`src/rtl/univ_shift_reg.sv`:
```
// Universal WIDTH-bit register: eight single-cycle ops (hold/load/shift/rotate/clear/set)
// plus a counted multi-cycle shift/rotate engine with busy/done status.
module univ_shift_reg #(
  parameter int WIDTH = 8,
  parameter int CNT_W = 4
) (
  input  logic             clk,
  input  logic             rst,
  input  logic             en,
  input  logic [2:0]       mode,
  input  logic [WIDTH-1:0] d,
  input  logic             sin_l,
  input  logic             sin_r,
  input  logic             start,
  input  logic [CNT_W-1:0] count,
  output logic [WIDTH-1:0] q,
  output logic [WIDTH-1:0] q_bar,
  output logic             sout_l,
  output logic             sout_r,
  output logic             busy,
  output logic             done,
  output logic [1:0]       dbg_state
);

  typedef enum logic [1:0] {
    S_IDLE = 2'd0,
    S_RUN  = 2'd1,
    S_DONE = 2'd2
  } state_t;

  state_t           state, state_nxt;
  logic [WIDTH-1:0] q_nxt;
  logic [CNT_W-1:0] cnt, cnt_nxt;
  logic [2:0]       op_mode, op_mode_nxt;
  logic             start_ok;

  function automatic logic [WIDTH-1:0] apply_op(
    input logic [2:0]       m,
    input logic [WIDTH-1:0] cur,
    input logic [WIDTH-1:0] din,
    input logic             sl,
    input logic             sr
  );
    logic [WIDTH-1:0] r;
    case (m)
      3'b001:  r = din;
      3'b010:  r = {cur[WIDTH-2:0], sr};
      3'b011:  r = {sl, cur[WIDTH-1:1]};
      3'b100:  r = {cur[WIDTH-2:0], cur[WIDTH-1]};
      3'b101:  r = {cur[0], cur[WIDTH-1:1]};
      3'b110:  r = '0;
      3'b111:  r = '1;
      default: r = cur;
    endcase
    return r;
  endfunction

  // Handshake: start is sampled only in IDLE/DONE and only for shift/rotate modes;
  // busy is high for every cycle the engine owns q, done pulses one cycle after the last step.
  assign start_ok = start && (mode >= 3'b010) && (mode <= 3'b101);

  always_comb begin
    state_nxt   = state;
    q_nxt       = q;
    cnt_nxt     = cnt;
    op_mode_nxt = op_mode;
    case (state)
      S_IDLE, S_DONE: begin
        state_nxt = S_IDLE;
        if (start_ok) begin
          op_mode_nxt = mode;
          cnt_nxt     = count;
          state_nxt   = (count != '0) ? S_RUN : S_DONE;
        end else if (en) begin
          q_nxt = apply_op(mode, q, d, sin_l, sin_r);
        end
      end
      S_RUN: begin
        q_nxt   = apply_op(op_mode, q, d, sin_l, sin_r);
        cnt_nxt = cnt - CNT_W'(1);
        if (cnt == CNT_W'(1)) state_nxt = S_DONE;
      end
      default: state_nxt = S_IDLE;
    endcase
  end

  always_ff @(posedge clk or negedge rst) begin
    if (!rst) begin
      state   <= S_IDLE;
      q       <= '0;
      cnt     <= '0;
      op_mode <= 3'b000;
    end else begin
      state   <= state_nxt;
      q       <= q_nxt;
      cnt     <= cnt_nxt;
      op_mode <= op_mode_nxt;
    end
  end

  assign q_bar     = ~q;
  assign sout_l    = q[WIDTH-1];
  assign sout_r    = q[0];
  assign busy      = (state == S_RUN);
  assign done      = (state == S_DONE);
  assign dbg_state = state;

endmodule

```
`config.mk`:
```
export PLATFORM = asap7
export DESIGN_NAME = univ_shift_reg
export DESIGN_NICKNAME = d
export VERILOG_FILES = /design/src/rtl/univ_shift_reg.sv
export SDC_FILE = /design/constraint.sdc
export NUM_CORES = 1
export LEC_CHECK = 0
export BUFFER_PORTS_ARGS = -buffer_cell BUFx2_ASAP7_75t_R
export CAP_MARGIN = 10
export CORE_MARGIN = 1
export CORE_UTILIZATION = 54
export CORNER = BC
export DETAILED_ROUTE_END_ITERATION = 10
export GPL_ROUTABILITY_DRIVEN = 0
export GPL_TIMING_DRIVEN = 0
export PLACE_DENSITY_LB_ADDON = 0.12
export RECOVER_POWER = 50
export SYNTH_ARGS = -nofsm -noshare
export SYNTH_HDL_FRONTEND = slang
export SYNTH_SLANG_ARGS = --single-unit
```
`constraint.sdc`:
```
# times in ps, capacitances in fF
create_clock -name clk -period 230 [get_ports clk]
set_input_delay 34.5 -clock clk [delete_from_list [all_inputs] [get_ports clk]]
set_output_delay 34.5 -clock clk [all_outputs]
set_load 10 [all_outputs]
```
`asap7_excerpts/config.mk`:
```
# Some lines of asap7/config.mk
# The design's config.mk overrides what is set with ?=.
export DONT_USE_CELLS          = *x1p*_ASAP7* *xp*_ASAP7*
export DONT_USE_CELLS          += SDF* ICG*
export IO_PLACER_H             ?= M4
export IO_PLACER_V             ?= M5
export PLACE_DENSITY ?= 0.60
export MIN_ROUTING_LAYER       ?= M2
export MIN_CLK_ROUTING_LAYER   ?= M4
export MAX_ROUTING_LAYER       ?= M7
```
`asap7_excerpts/tech.lef`:
```
# Some lines of asap7/lef/asap7_tech_1x_201209.lef
LAYER M2
  TYPE ROUTING ;
  DIRECTION HORIZONTAL ;
  WIDTH 0.018 ;
  PITCH 0.045 0.036 ;
END M2
LAYER M3
  TYPE ROUTING ;
  DIRECTION VERTICAL ;
  PITCH 0.036 ;
  WIDTH 0.018 ;
END M3
LAYER M4
  TYPE ROUTING ;
  DIRECTION HORIZONTAL ;
  PITCH 0.048 ;
  WIDTH 0.024 ;
END M4
LAYER M5
  TYPE ROUTING ;
  DIRECTION VERTICAL ;
  PITCH 0.048 ;
  WIDTH 0.024 ;
END M5
LAYER M6
  TYPE ROUTING ;
  DIRECTION HORIZONTAL ;
  PITCH 0.064 ;
  WIDTH 0.032 ;
END M6
LAYER M7
  TYPE ROUTING ;
  DIRECTION VERTICAL ;
  PITCH 0.064 ;
  WIDTH 0.032 ;
  TYPE ROUTING ;
  DIRECTION VERTICAL ;
END M7
# Some lines of asap7/lef/asap7sc7p5t_28_R_1x_220121a.lef
SITE asap7sc7p5t
  CLASS CORE ;
  SIZE 0.054 BY 0.270 ;
END asap7sc7p5t
```
`asap7_excerpts/setRC.tcl`:
```
# Some lines of asap7/setRC.tcl
# kohm/um and fF/um, for estimates until the routed wires are extracted.
set_layer_rc -layer M2 -resistance 4.62311E-02 -capacitance 1.84542E-01
set_layer_rc -layer M3 -resistance 3.63251E-02 -capacitance 1.53955E-01
set_layer_rc -layer M4 -resistance 2.03083E-02 -capacitance 1.89434E-01
set_layer_rc -layer M5 -resistance 1.93005E-02 -capacitance 1.71593E-01
set_layer_rc -layer M6 -resistance 1.18619E-02 -capacitance 1.76146E-01
set_layer_rc -layer M7 -resistance 1.25311E-02 -capacitance 1.47030E-01
set_wire_rc -signal -resistance 3.23151E-02 -capacitance 1.73323E-01
set_wire_rc -clock -resistance 5.13971E-02 -capacitance 1.44549E-01
```
`asap7_excerpts/cells.lib`:
```
/* An excerpt, not the whole library; the values are those that the flow read. It holds, for a
   selection of cell families, the type with the most instances after synthesis of run 1. Some cells
   of the worst setup path after layout of run 1 are included. Delay tables are given for some arcs
   of that path, cut to the rows and columns near its slews and loads. Units and nominal conditions,
   the same in each file, are given once. Everything else is left out. */
/* asap7/lib/NLDM/asap7sc7p5t_AO_RVT_FF_nldm_211120.lib.gz */
library (asap7sc7p5t_AO_RVT_FF_nldm_211120) {
  delay_model : table_lookup;
  capacitive_load_unit (1,ff);
  leakage_power_unit : "1pW";
  time_unit : "1ps";
  voltage_unit : "1V";
  nom_temperature : 0;
  nom_voltage : 0.77;
  operating_conditions (PVT_0P77V_0C) {
    process : 1;
    temperature : 0;
    voltage : 0.77;
  }
  cell (AO21x1_ASAP7_75t_R) {
    area : 0.08748;
    leakage_power () {
      value : 82.0151;
    }
    pin (Y) {
      direction : output;
      function : "(A1 * A2) + (B)";
      max_capacitance : 46.08;
    }
    pin (A1) {
      direction : input;
      capacitance : 0.620008;
    }
    pin (A2) {
      direction : input;
      capacitance : 0.634173;
    }
    pin (B) {
      direction : input;
      capacitance : 0.634463;
    }
  }
}
/* asap7/lib/NLDM/asap7sc7p5t_INVBUF_RVT_FF_nldm_220122.lib.gz */
library (asap7sc7p5t_INVBUF_RVT_FF_nldm_211120) {
  lu_table_template (delay_template_7x7_x1) {
    variable_1 : input_net_transition;
    variable_2 : total_output_net_capacitance;
  }
  cell (BUFx3_ASAP7_75t_R) {
    area : 0.08748;
    pin (Y) {
      direction : output;
      function : "A";
      max_capacitance : 92.16;
      timing () {
        related_pin : "A";
        timing_sense : positive_unate;
        timing_type : combinational;
        cell_rise (delay_template_7x7_x1) {
          index_1 ("20, 40");
          index_2 ("5.76, 11.52");
          values ( \
            "20.3944, 25.6585", \
            "24.0605, 29.4169" \
          );
        }
      }
    }
    pin (A) {
      direction : input;
      capacitance : 0.693513;
    }
  }
  cell (INVx1_ASAP7_75t_R) {
    area : 0.04374;
    leakage_power () {
      value : 32.6162;
    }
    pin (Y) {
      direction : output;
      function : "!A";
      max_capacitance : 46.08;
      timing () {
        related_pin : "A";
        timing_sense : negative_unate;
        timing_type : combinational;
        cell_rise (delay_template_7x7_x1) {
          index_1 ("5, 10, 20, 40");
          index_2 ("2.88, 5.76");
          values ( \
            "10.9386, 18.4988", \
            "12.5882, 20.1878", \
            "16.0743, 23.6779", \
            "21.4407, 30.6086" \
          );
        }
      }
    }
    pin (A) {
      direction : input;
      capacitance : 0.683716;
    }
  }
  cell (INVx2_ASAP7_75t_R) {
    area : 0.05832;
    pin (Y) {
      direction : output;
      function : "!A";
      max_capacitance : 92.16;
      timing () {
        related_pin : "A";
        timing_sense : negative_unate;
        timing_type : combinational;
        cell_rise (delay_template_7x7_x1) {
          index_1 ("20, 40");
          index_2 ("2.88, 5.76");
          values ( \
            "11.2629, 15.8389", \
            "14.9511, 21.1601" \
          );
        }
      }
    }
    pin (A) {
      direction : input;
      capacitance : 1.32045;
    }
  }
}
/* asap7/lib/NLDM/asap7sc7p5t_SIMPLE_RVT_FF_nldm_211120.lib.gz */
library (asap7sc7p5t_SIMPLE_RVT_FF_nldm_250407) {
  lu_table_template (delay_template_7x7) {
    variable_1 : input_net_transition;
    variable_2 : total_output_net_capacitance;
  }
  cell (NAND2x1_ASAP7_75t_R) {
    area : 0.08748;
    pin (Y) {
      direction : output;
      function : "(!A) + (!B)";
      max_capacitance : 46.08;
      timing () {
        related_pin : "B";
        timing_sense : negative_unate;
        timing_type : combinational;
        cell_fall (delay_template_7x7) {
          index_1 ("10, 20, 40, 80");
          index_2 ("0.72, 1.44, 2.88");
          values ( \
            "6.2146, 8.04685, 11.0664", \
            "7.52647, 9.95867, 13.8238", \
            "9.01385, 12.2779, 17.3905", \
            "10.4924, 14.7092, 21.5665" \
          );
        }
      }
    }
    pin (A) {
      direction : input;
      capacitance : 1.07898;
    }
    pin (B) {
      direction : input;
      capacitance : 1.08055;
    }
  }
}
/* asap7/lib/NLDM/asap7sc7p5t_SEQ_RVT_FF_nldm_220123.lib */
library (asap7sc7p5t_SEQ_RVT_FF_nldm_220123) {
  lu_table_template (delay_template_7x7) {
    variable_1 : input_net_transition;
    variable_2 : total_output_net_capacitance;
  }
  cell (DFFASRHQNx1_ASAP7_75t_R) {
    area : 0.37908;
    leakage_power () {
      value : 190.671;
    }
    pin (QN) {
      direction : output;
      function : "IQN";
      max_capacitance : 46.08;
      timing () {
        related_pin : "CLK";
        timing_sense : non_unate;
        timing_type : rising_edge;
        cell_fall (delay_template_7x7) {
          index_1 ("10, 20, 40, 80");
          index_2 ("2.88, 5.76, 11.52");
          values ( \
            "48.2945, 57.9249, 73.4601", \
            "51.0991, 60.73, 76.2625", \
            "55.2367, 64.8754, 80.4174", \
            "60.7485, 70.3828, 85.9414" \
          );
        }
      }
    }
    pin (CLK) {
      direction : input;
      capacitance : 0.503152;
    }
    pin (D) {
      direction : input;
      capacitance : 0.623429;
    }
    pin (RESETN) {
      direction : input;
      capacitance : 0.802909;
    }
    pin (SETN) {
      direction : input;
      capacitance : 1.16446;
    }
    ff (IQN,IQNN) {
      clear : "!SETN";
      clocked_on : "CLK";
      next_state : "!D";
      preset : "!RESETN";
    }
  }
}
```
### Word level (Yosys, flattened, before mapping)

Index checks and enable logic that the tools add are counted.

| word-level totals | value |
|---|---|
| input bits | 21 |
| output and inout bits | 22 |
| logic and storage cells | 51 |
| register bits after elaboration | 17 |

| cells by class | value |
|---|---|
| bitwise operators | 1 |
| $lt $le $gt $ge | 2 |
| add/sub/neg operators | 1 |
| multiplexer cells | 11 |
| equality and inequality tests | 23 |
| reductions and logical operators | 9 |

Operators with widths:

| cell | number |
|---|---|
| $pmux 8 s7 | 2 |
| $eq 3x3->1 const B | 8 |
| $mux 8 | 2 |
| $ne 8x1->1 const B | 2 |
| $pmux 8 s2 | 1 |
| $eq 3x2->1 const B | 4 |
| $not 8->8 | 1 |
| $pmux 4 s2 | 1 |
| $eq 3x1->1 const B | 2 |
| $mux 2 | 3 |
| $ne 2x2->1 const B | 3 |
| $reduce_and 5->1 | 1 |
| $eq 4x1->1 const B | 1 |
| $mux 4 | 1 |
| $pmux 2 s2 | 1 |
| $reduce_and 2->1 | 2 |
| $reduce_bool 4->1 | 1 |
| $sub 4x1->4 const B | 1 |
| $ge 3x2->1 const B | 1 |
| $le 3x3->1 const B | 1 |
| $eq 2x1->1 const B | 1 |
| $eq 2x2->1 const B | 1 |
| $logic_and 1x1->1 | 2 |
| $logic_not 2->1 | 1 |
| other kinds (3) | 3 |

### Depth between registers and ports, before layout

Gate-level depths: netlist of run 1.

| logic depth | value |
|---|---|
| word-level depth | 5 |
| gate-level depth with buffers | 8 |
| gate-level depth less buffers | 6 |

### Least setup slack after synthesis of run 1

Ideal clock, no wire load.

| timing path | value |
|---|---|
| path kind | register to register |
| start | register q[5] |
| end | register q[6] |
| setup time | 5.6 ps |
| slack | 3.0 ps |
| data required time | 224.4 ps |
| data arrival time | 221.4 ps |
| cell stages (with the launch flop) | 6 |
| cells stage by stage | DFFASRHQNx1 > INVx1 > AO21x1 > AO222x2 > AO21x1 > OA22x2 |

| on the way | value |
|---|---|
| cells in the longest elaborated chain, start to end | 4 |
| elaborated cells on any way between the ends | 5 |
| those cells by class | mux (5) |

Ends and longest elaborated chain:

| item | RTL line | source |
|---|---|---|
| start: declaration | 16 | `output logic [WIDTH-1:0] q,` |
| start signal: assignment | 95 | `q <= q_nxt;` |
| $pmux 8 s7 | 45 | `case (m)` |
| $mux 8 | 74 | `end else if (en) begin` |
| $mux 8 | 70 | `if (start_ok) begin` |
| $pmux 8 s2 * | 67 | `case (state)` |

Every way passes the cells marked *; elsewhere a longest branch is shown, timed or not. The select of a mux whose other input is x is not followed.
A chain may end at the register's enable or synchronous reset.

### Final worst setup path of run 1

| timing path | value |
|---|---|
| start | register state[0], in the netlist dbg_state[0] |
| end | output port busy |

| on the way | value |
|---|---|
| cells in the longest elaborated chain, start to end | 1 |

Ends and longest elaborated chain:

| item | RTL line | source |
|---|---|---|
| start: declaration | 31 | `state_t state, state_nxt;` |
| start signal: assignment | 94 | `state <= state_nxt;` |
| $eq 2x1->1 | 104 | `assign busy = (state == S_RUN);` |
| end: declaration | 20 | `output logic busy,` |

No other way between the ends.

### The excerpt's cells in the synthesized netlist of run 1

Instances and area:

| cell | number | total area (sq um) |
|---|---|---|
| AO21x1 | 32 | 2.799 |
| INVx1 | 27 | 1.181 |
| DFFASRHQNx1 | 17 | 6.444 |
| NAND2x1 | 15 | 1.312 |
| INVx2 | 1 | 0.058 |
| types not in the excerpt (23) | 89 | 9.871 |
| total | 181 | 21.666 |

### Cell delays on the worst setup path of the routed design of run 1

Loads are pin plus wire capacitance. Wire resistance can move a delay away from a plain table lookup.

| launch | value |
|---|---|
| path kind | register to output |
| launch clock arrival | 34.0 ps |

Arc by arc:

| cell | timing arc | transitions | input wire delay (ps) | input slew (ps) | load capacitance (fF) | arc delay (ps) | output arrival (ps) |
|---|---|---|---|---|---|---|---|
| DFFASRHQNx1 | CLK -> QN | rise -> fall | 0.0 | 24.5 | 4.01 | 55.7 | 89.7 |
| INVx2 | A -> Y | fall -> rise | 0.4 | 33.7 | 3.97 | 15.8 | 105.8 |
| NAND2x1 | B -> Y | rise -> fall | 0.4 | 20.5 | 1.36 | 9.7 | 116.0 |
| INVx1 | A -> Y | fall -> rise | 0.1 | 12.5 | 4.14 | 16.6 | 132.7 |
| BUFx2 | A -> Y | rise -> rise | 0.3 | 28.0 | 8.50 | 28.2 | 161.2 |
| BUFx3 | A -> Y | rise -> rise | 0.6 | 29.8 | 10.13 | 25.7 | 187.5 |

| at the end point | value |
|---|---|
| data arrival time | 188.4 ps |
| data required time | 195.5 ps |
| slack | 7.1 ps |

==> reports/results.ini, run 1 <==
[floorplan]
dieArea_sq_um = 69.5
initial_core_util_pct = 55.7
die_w_um = 8.33
core.rowCount = 23
die_h_um = 8.33
core_sq_um = 38.9
io_pins = 43

[logic_synthesis]
ys_top_cells_by_area = DFFASRHQNx1 30%, AO21x1 13%, NAND2x1 6.1%
yosysTopAreaCellShare_pct = 29.7
syn-cell-area_sq_um = 21.7
avgSynthCellArea_sq_um = 0.120
synthTopCellsByCount = 32 x AO21x1, 27 x INVx1, 17 x DFFASRHQNx1, 15 x NAND2x1, 10 x OA21x2
synth_area_leader_cell = DFFASRHQNx1
synthArstFlopShare_pct = 100
synth_cell_types = 28
yosysSeqAreaShare_pct = 29.7
synth_cells = 181
ys_ff_latch = 17
ys.flop_type = DFFASRHQNx1
synth_most_common_cell = AO21x1
yosys_warnings = 1

[worst_setup_path]
cp_num_buf_inv = 4
slowest_stage = DFFASRHQNx1
critPathKind = reg2out
endpoint_kind = output pin
crit_start = dbg_state[0]$_DFFE_PN0P_
path_cells = INVx2 -> NAND2x1 -> INVx1 -> BUFx2 -> BUFx3
crit_path_start_kind = register
required_ps = 196
worst_r2r_startpoint = dbg_state[0]$_DFFE_PN0P_
path_delay_family = buffers and inverters
cp.arrival_ps = 188
crit_fanout = 10
cpPeakStageDelay_ps = 56

[layout]
finish.utilization_pct = 69.3
area_growth_pct = 24.4
antenna_cells = 0
final_area_sq_um = 26.9
drive_gt1_share_pct = 37.9
num-nets-final = 262
fillers = 233

[global_route]
grt_pass1_vias = 1775
grt_max_degree = 18
grt_usage_pct = 9.00
grt_pass1_wl_um = 786
overflow = 0

[clocking]
cts.sinks = 17
post-cts-setup-buffer-count = 0
cts-root-buf = BUFx2
cts-htree-levels = 1
cts_tree = built
cts_buffers = 3
cts.path.max_buffers = 2
clk_latency_ps = 34
clk_pin_slew_ps = 25

[sta]
min_period_over_period_pct = 96.9
hold_viol_final = 0
holdWs_ps = 3.26
fin_crit_ps = 223
worst_slew_pin_slew_ps = 56.6
max_slew_margin_pct = 82.3
rsz0062_at_grt = no
fin_setup_tns_ps = 0
setup_viol = 0
finClkSkew_ps = 2.94
slew_violations = 0
max_freq_mhz = 4490

[routing]
drc = 0
via_count = 1986
dr.pass1.iters = 4
first_iter_violations = 30
wl_um = 510
viasPerCell = 6.94
wire_per_inst_um = 1.78
ant_nets = 0

[min_path]
hold_class = in2async

[job]
max_cap_viol_count = 0

[placement]
dp.final_hpwl_um = 386
placed_cell_area_sq_um = 26.6
numPortBuffers = 39

[pwr]
p_per_area_nw_per_um2 = 51500
ir_drop_uv = 14400
finalPower_w = 0.00139
leakagePower_nw = 13.2

[status]
outcome = finished clean

==> layout make-up <==
class	count	area [sq um]	share of cell area [%]
buffer	13	1.17	4.33
clock buffer	4	0.452	1.68
inverter	28	1.24	4.60
multi-input combinational	122	12.7	47.1
sequential	17	6.44	23.9
tap	46	1.34	4.98
tie	17	0.744	2.76
timing repair buffer	39	2.86	10.6
==> flip-flops by register name, summed over array words and instances, names as in the netlist <==
name	flops
cnt	4
dbg_state	2
op_mode	3
q	8
==> cell families (layout without fill, tap and decap cells) <==
family / after synthesis / after routing / share of synthesized area, %
simple gates: 40 / 40 / 16.4
other cells: 1 / 17 / 0.202
flops: 17 / 17 / 29.7
compound gates: 80 / 80 / 40.7
buf+inv: 41 / 84 / 11.4
xor+xnor: 2 / 2 / 1.55
==> layout by cell type (no fill, tap or decap) <==
| master | n |
|---|---|
| AND3x1 | 4 |
| AO222x2 | 3 |
| OA22x2 | 2 |
| BUFx2 | 51 |
| OR4x1 | 1 |
| OR2x2 | 6 |
| OR3x1 | 5 |
| OA211x2 | 6 |
| OA21x2 | 10 |
| BUFx6f | 3 |
| AOI22x1 | 2 |
| DFFASRHQNx1 | 17 |
| XNOR2x2 | 1 |
| AO32x1 | 8 |
| OAI22x1 | 5 |
| BUFx3 | 1 |
| INVx2 | 1 |
| NOR2x1 | 1 |
| INVx1 | 27 |
| TIEHIx1 | 17 |
| BUFx12 | 1 |
| AND2x2 | 6 |
| XOR2x1 | 1 |
| AO22x1 | 1 |
| NAND2x1 | 15 |
| AO221x1 | 4 |
| AOI21x1 | 5 |
| AO21x1 | 32 |
| OAI21x1 | 2 |
| AND4x1 | 2 |
==> timing repair <==
item / CTS / global route
endpoints found under the hold margin: 0 / 0
hold buffers: 0 / 0
resized for setup: 0 / 1
endpoints found under the setup margin: 0 / 1
==> stage by stage <==
stage               cells  setup slack [ps]
finish                286              7.07
global route          286              1.62
CTS                   286              4.03
detailed placement    282              30.8
global placement      282              32.6
floorplan             197              2.98
==> metal layers <==
layer  wire, um  vias up  global-route usage (%)
M1            -      744                       -
M2          196     1068                    20.9
M3          230      146                    17.3
M4           61       28                    2.90
M6            0        0                       0
M5           22        0                    2.92
M7            0        -                       0
==> report_power, final <==
| part | internal, W | switching (W) |
|---|---|---|
| sequential | 0.000197 | 0.0000937 |
| clock | 0.0000470 | 0.0000381 |
| combinational | 0.000411 | 0.000603 |
| total | 0.000654 | 0.000735 |
==> path summary, 6_finish.rpt <==
kind / end / slack [ps] / cells after the start
max: busy / 7 / 5
min: q[2]$_DFFE_PN0P_ / 3 / 1
max reg2reg: q[6]$_DFFE_PN0P_ / 30 / 6
min reg2reg: cnt[3]$_DFFE_PN0P_ / 43 / 1
max in group asynchronous: cnt[3]$_DFFE_PN0P_ / 214 / 1
min in group clk: cnt[3]$_DFFE_PN0P_ / 12 / 3
Note: power is estimated with default switching activity, not from simulation.
==> run 2, diff against run 1 <==
CORE_UTILIZATION = 40   (was 54)
==> run 2 against run 1 <==
Sequential power about the same. Power is 1.3% lower. Utilization decreased by 16 points. Cell count increased by 2.8%. Global-route usage down 1.4 points. Clock power shrank 26%. Fmax is 1.2% higher. Routed wire length grew 4.1%. Flip-flop and latch count unchanged. Clock-buffer cell count decreased by 1. Worst hold slack improved by 7.8 ps. Critical endpoint unchanged. Largest power group unchanged.
==> reports/results.ini, run 2 (same netlist as run 1, synthesis figures left out) <==
[status]
outcome = finished clean

[pwr]
ir_drop_uv = 8460  ; -41%
leakagePower_nw = 13.1  ; -0.37%
p_int_w = 0.000632  ; -3.4%
switching_share_pct = 53.9  ; +1.0 points
p_sw_w = 0.000739  ; +0.60%
p_per_area_nw_per_um2 = 50500  ; -2.0%
power_frac_clock_pct = 4.6  ; -1.5 points
pwr-share-comb_pct = 74.2  ; +1.2 points
finalPower_w = 0.00137  ; -1.3%
sequentialPowerShare_pct = 21.2  ; +0.3 points

[routing]
ant_nets = 0  ; unchanged
viasPerCell = 6.60  ; -5.0%
wire_per_inst_um = 1.81  ; +1.3%
drc = 0  ; unchanged
first_iter_violations = 53  ; +77%
dr.pass1.iters = 4  ; unchanged
wl_um = 531  ; +4.1%
via_count = 1940  ; -2.3%

[global_route]
grt_pass1_wl_um = 844  ; +7.4%
grt_max_degree = 18  ; unchanged
grt_usage_pct = 7.60  ; -1.4 points
grt_pass1_vias = 1825  ; +2.8%
overflow = 0  ; unchanged

[layout]
drive_gt1_share_pct = 38.4  ; +0.51 points
reg_top3 = q (8), cnt (4), op_mode (3)
final_cell_mix = 52 x BUFx2, 32 x AO21x1, 27 x INVx1
largest_reg_flops = 8  ; unchanged
num-nets-final = 264  ; +0.76%
area_growth_pct = 25.2
antenna_cells = 0  ; unchanged
regMostFlops = q
layout_commonest_cell = BUFx2

[worst_setup_path]
crit_path_start_kind = register
endpoint_kind = output pin
required_ps = 196  ; about the same
cp.arrival_ps = 186  ; -3 ps
cpPeakStageDelay_ps = 54  ; about the same
slowest_stage = DFFASRHQNx1
path_cells = INVx2 -> NAND2x1 -> INVx1 -> BUFx2 -> BUFx3
critPathKind = reg2out
reg2reg_slack_ps = 36  ; +6 ps
crit_fanout = 10  ; unchanged

[sta]
slew_violations = 0  ; unchanged
setup_viol = 0  ; unchanged
min_period_over_period_pct = 95.8  ; -1.2 points
fin_crit_ps = 220  ; -2.71 ps
max_slew_margin_pct = 82.3  ; about the same
worst_slew_pin_slew_ps = 56.8  ; +0.153 ps
max_freq_mhz = 4540  ; +1.2%
hold_viol_final = 0  ; unchanged
rsz0062_at_grt = no
fin_setup_tns_ps = 0  ; unchanged
finClkSkew_ps = 3.20  ; +0.260 ps

[clocking]
cts-root-buf = BUFx2
clk_latency_ps = 35  ; about the same
cts.path.max_buffers = 2  ; unchanged
cts_buffers = 3  ; unchanged
cts_tree = built
cts.sinks = 17  ; unchanged
clk_pin_slew_ps = 25  ; about the same
cts-htree-levels = 1  ; unchanged

[floorplan]
core.rowCount = 26  ; +13%
core_sq_um = 51.2  ; +32%
io_pins = 43  ; unchanged
die_h_um = 9.36  ; +12%
die_w_um = 9.36  ; +12%
initial_core_util_pct = 42.3  ; -13 points
dieArea_sq_um = 87.6  ; +26%

[placement]
dp.final_hpwl_um = 412  ; +6.6%
numPortBuffers = 39  ; unchanged

[min_path]
hold_class = in2reg

[job]
max_cap_viol_count = 0  ; unchanged

==> run 2: cell count changes in the layout (fill, tap and decap cells not counted) <==
cell / change
BUFx3: +1
BUFx12: -1
BUFx2: +1
INVx4: +1
==> run 2: cell type report <==
class | instances | area, sq um
Clock inverter | 1 | 0.0875
Multi-Input combinational cell | 122 | 12.7
Tap cell | 52 | 1.52
Tie cell | 17 | 0.744
Inverter | 28 | 1.24
Sequential cell | 17 | 6.44
Buffer | 13 | 1.17
Fill cell | 348 | 24.0
Clock buffer | 3 | 0.219
Timing Repair Buffer | 41 | 3.02
==> run 2: repair_timing <==
action                     CTS  global route
hold endpoints to repair     0             1
hold buffers                 0             1
gates resized for setup      0             1
setup buffers                0             1
setup endpoints to repair    0             1
==> run 2: metal layers <==
layer	vias up	wire length, um	GRT usage (%)
M4	28	52	2.34
M2	1049	216	17.8
M7	-	0	0
M3	114	238	14.1
M1	749	-	-
M6	0	0	0
M5	0	24	2.89
==> run 2: metrics by stage <==
stage                     worst slack (ps)  area, sq um  util [%]  instances  hold WS, ps
after floorplan                       2.98         22.4         -        197         17.6
after global placement                32.5         26.7      52.2        288         42.0
after detailed placement              31.7         26.7      52.2        288         42.1
after CTS                             1.83         27.0      52.8        292         2.42
after global routing                  2.05         27.1      53.0        294         9.35
final                                 9.77         27.1      53.0        294         11.0
==> run 2: worst paths after layout <==
check,end,cells past startpoint,startpoint
worst max-delay path,busy,5,dbg_state[0]$_DFFE_PN0P_
worst min-delay path,cnt[3]$_DFFE_PN0P_,3,count[3]
worst max register to register,q[6]$_DFFE_PN0P_,6,dbg_state[0]$_DFFE_PN0P_
worst min register to register,cnt[3]$_DFFE_PN0P_,1,cnt[3]$_DFFE_PN0P_
max in group asynchronous,op_mode[0]$_DFFE_PN0P_,2,rst
min in group asynchronous,cnt[2]$_DFFE_PN0P_,2,rst
==> run 2: worst max-delay path: cells and delay by family, from the launching register on <==
family / cells / cell delay, ps
buffers and inverters: 4 / 86
DFF: 1 / 54
and+or+nand+nor: 1 / 9
==> run 2: power groups by stage <==
stage | Clock [W] | Combinational, W | Sequential [W]
floorplan | 0 | 0.000772 | 0.000374
global placement | 0 | 0.00101 | 0.000296
detailed placement | 0 | 0.00101 | 0.000296
CTS | 0.0000641 | 0.00101 | 0.000292
global route | 0.0000681 | 0.00105 | 0.000297
finish | 0.0000626 | 0.00102 | 0.000291
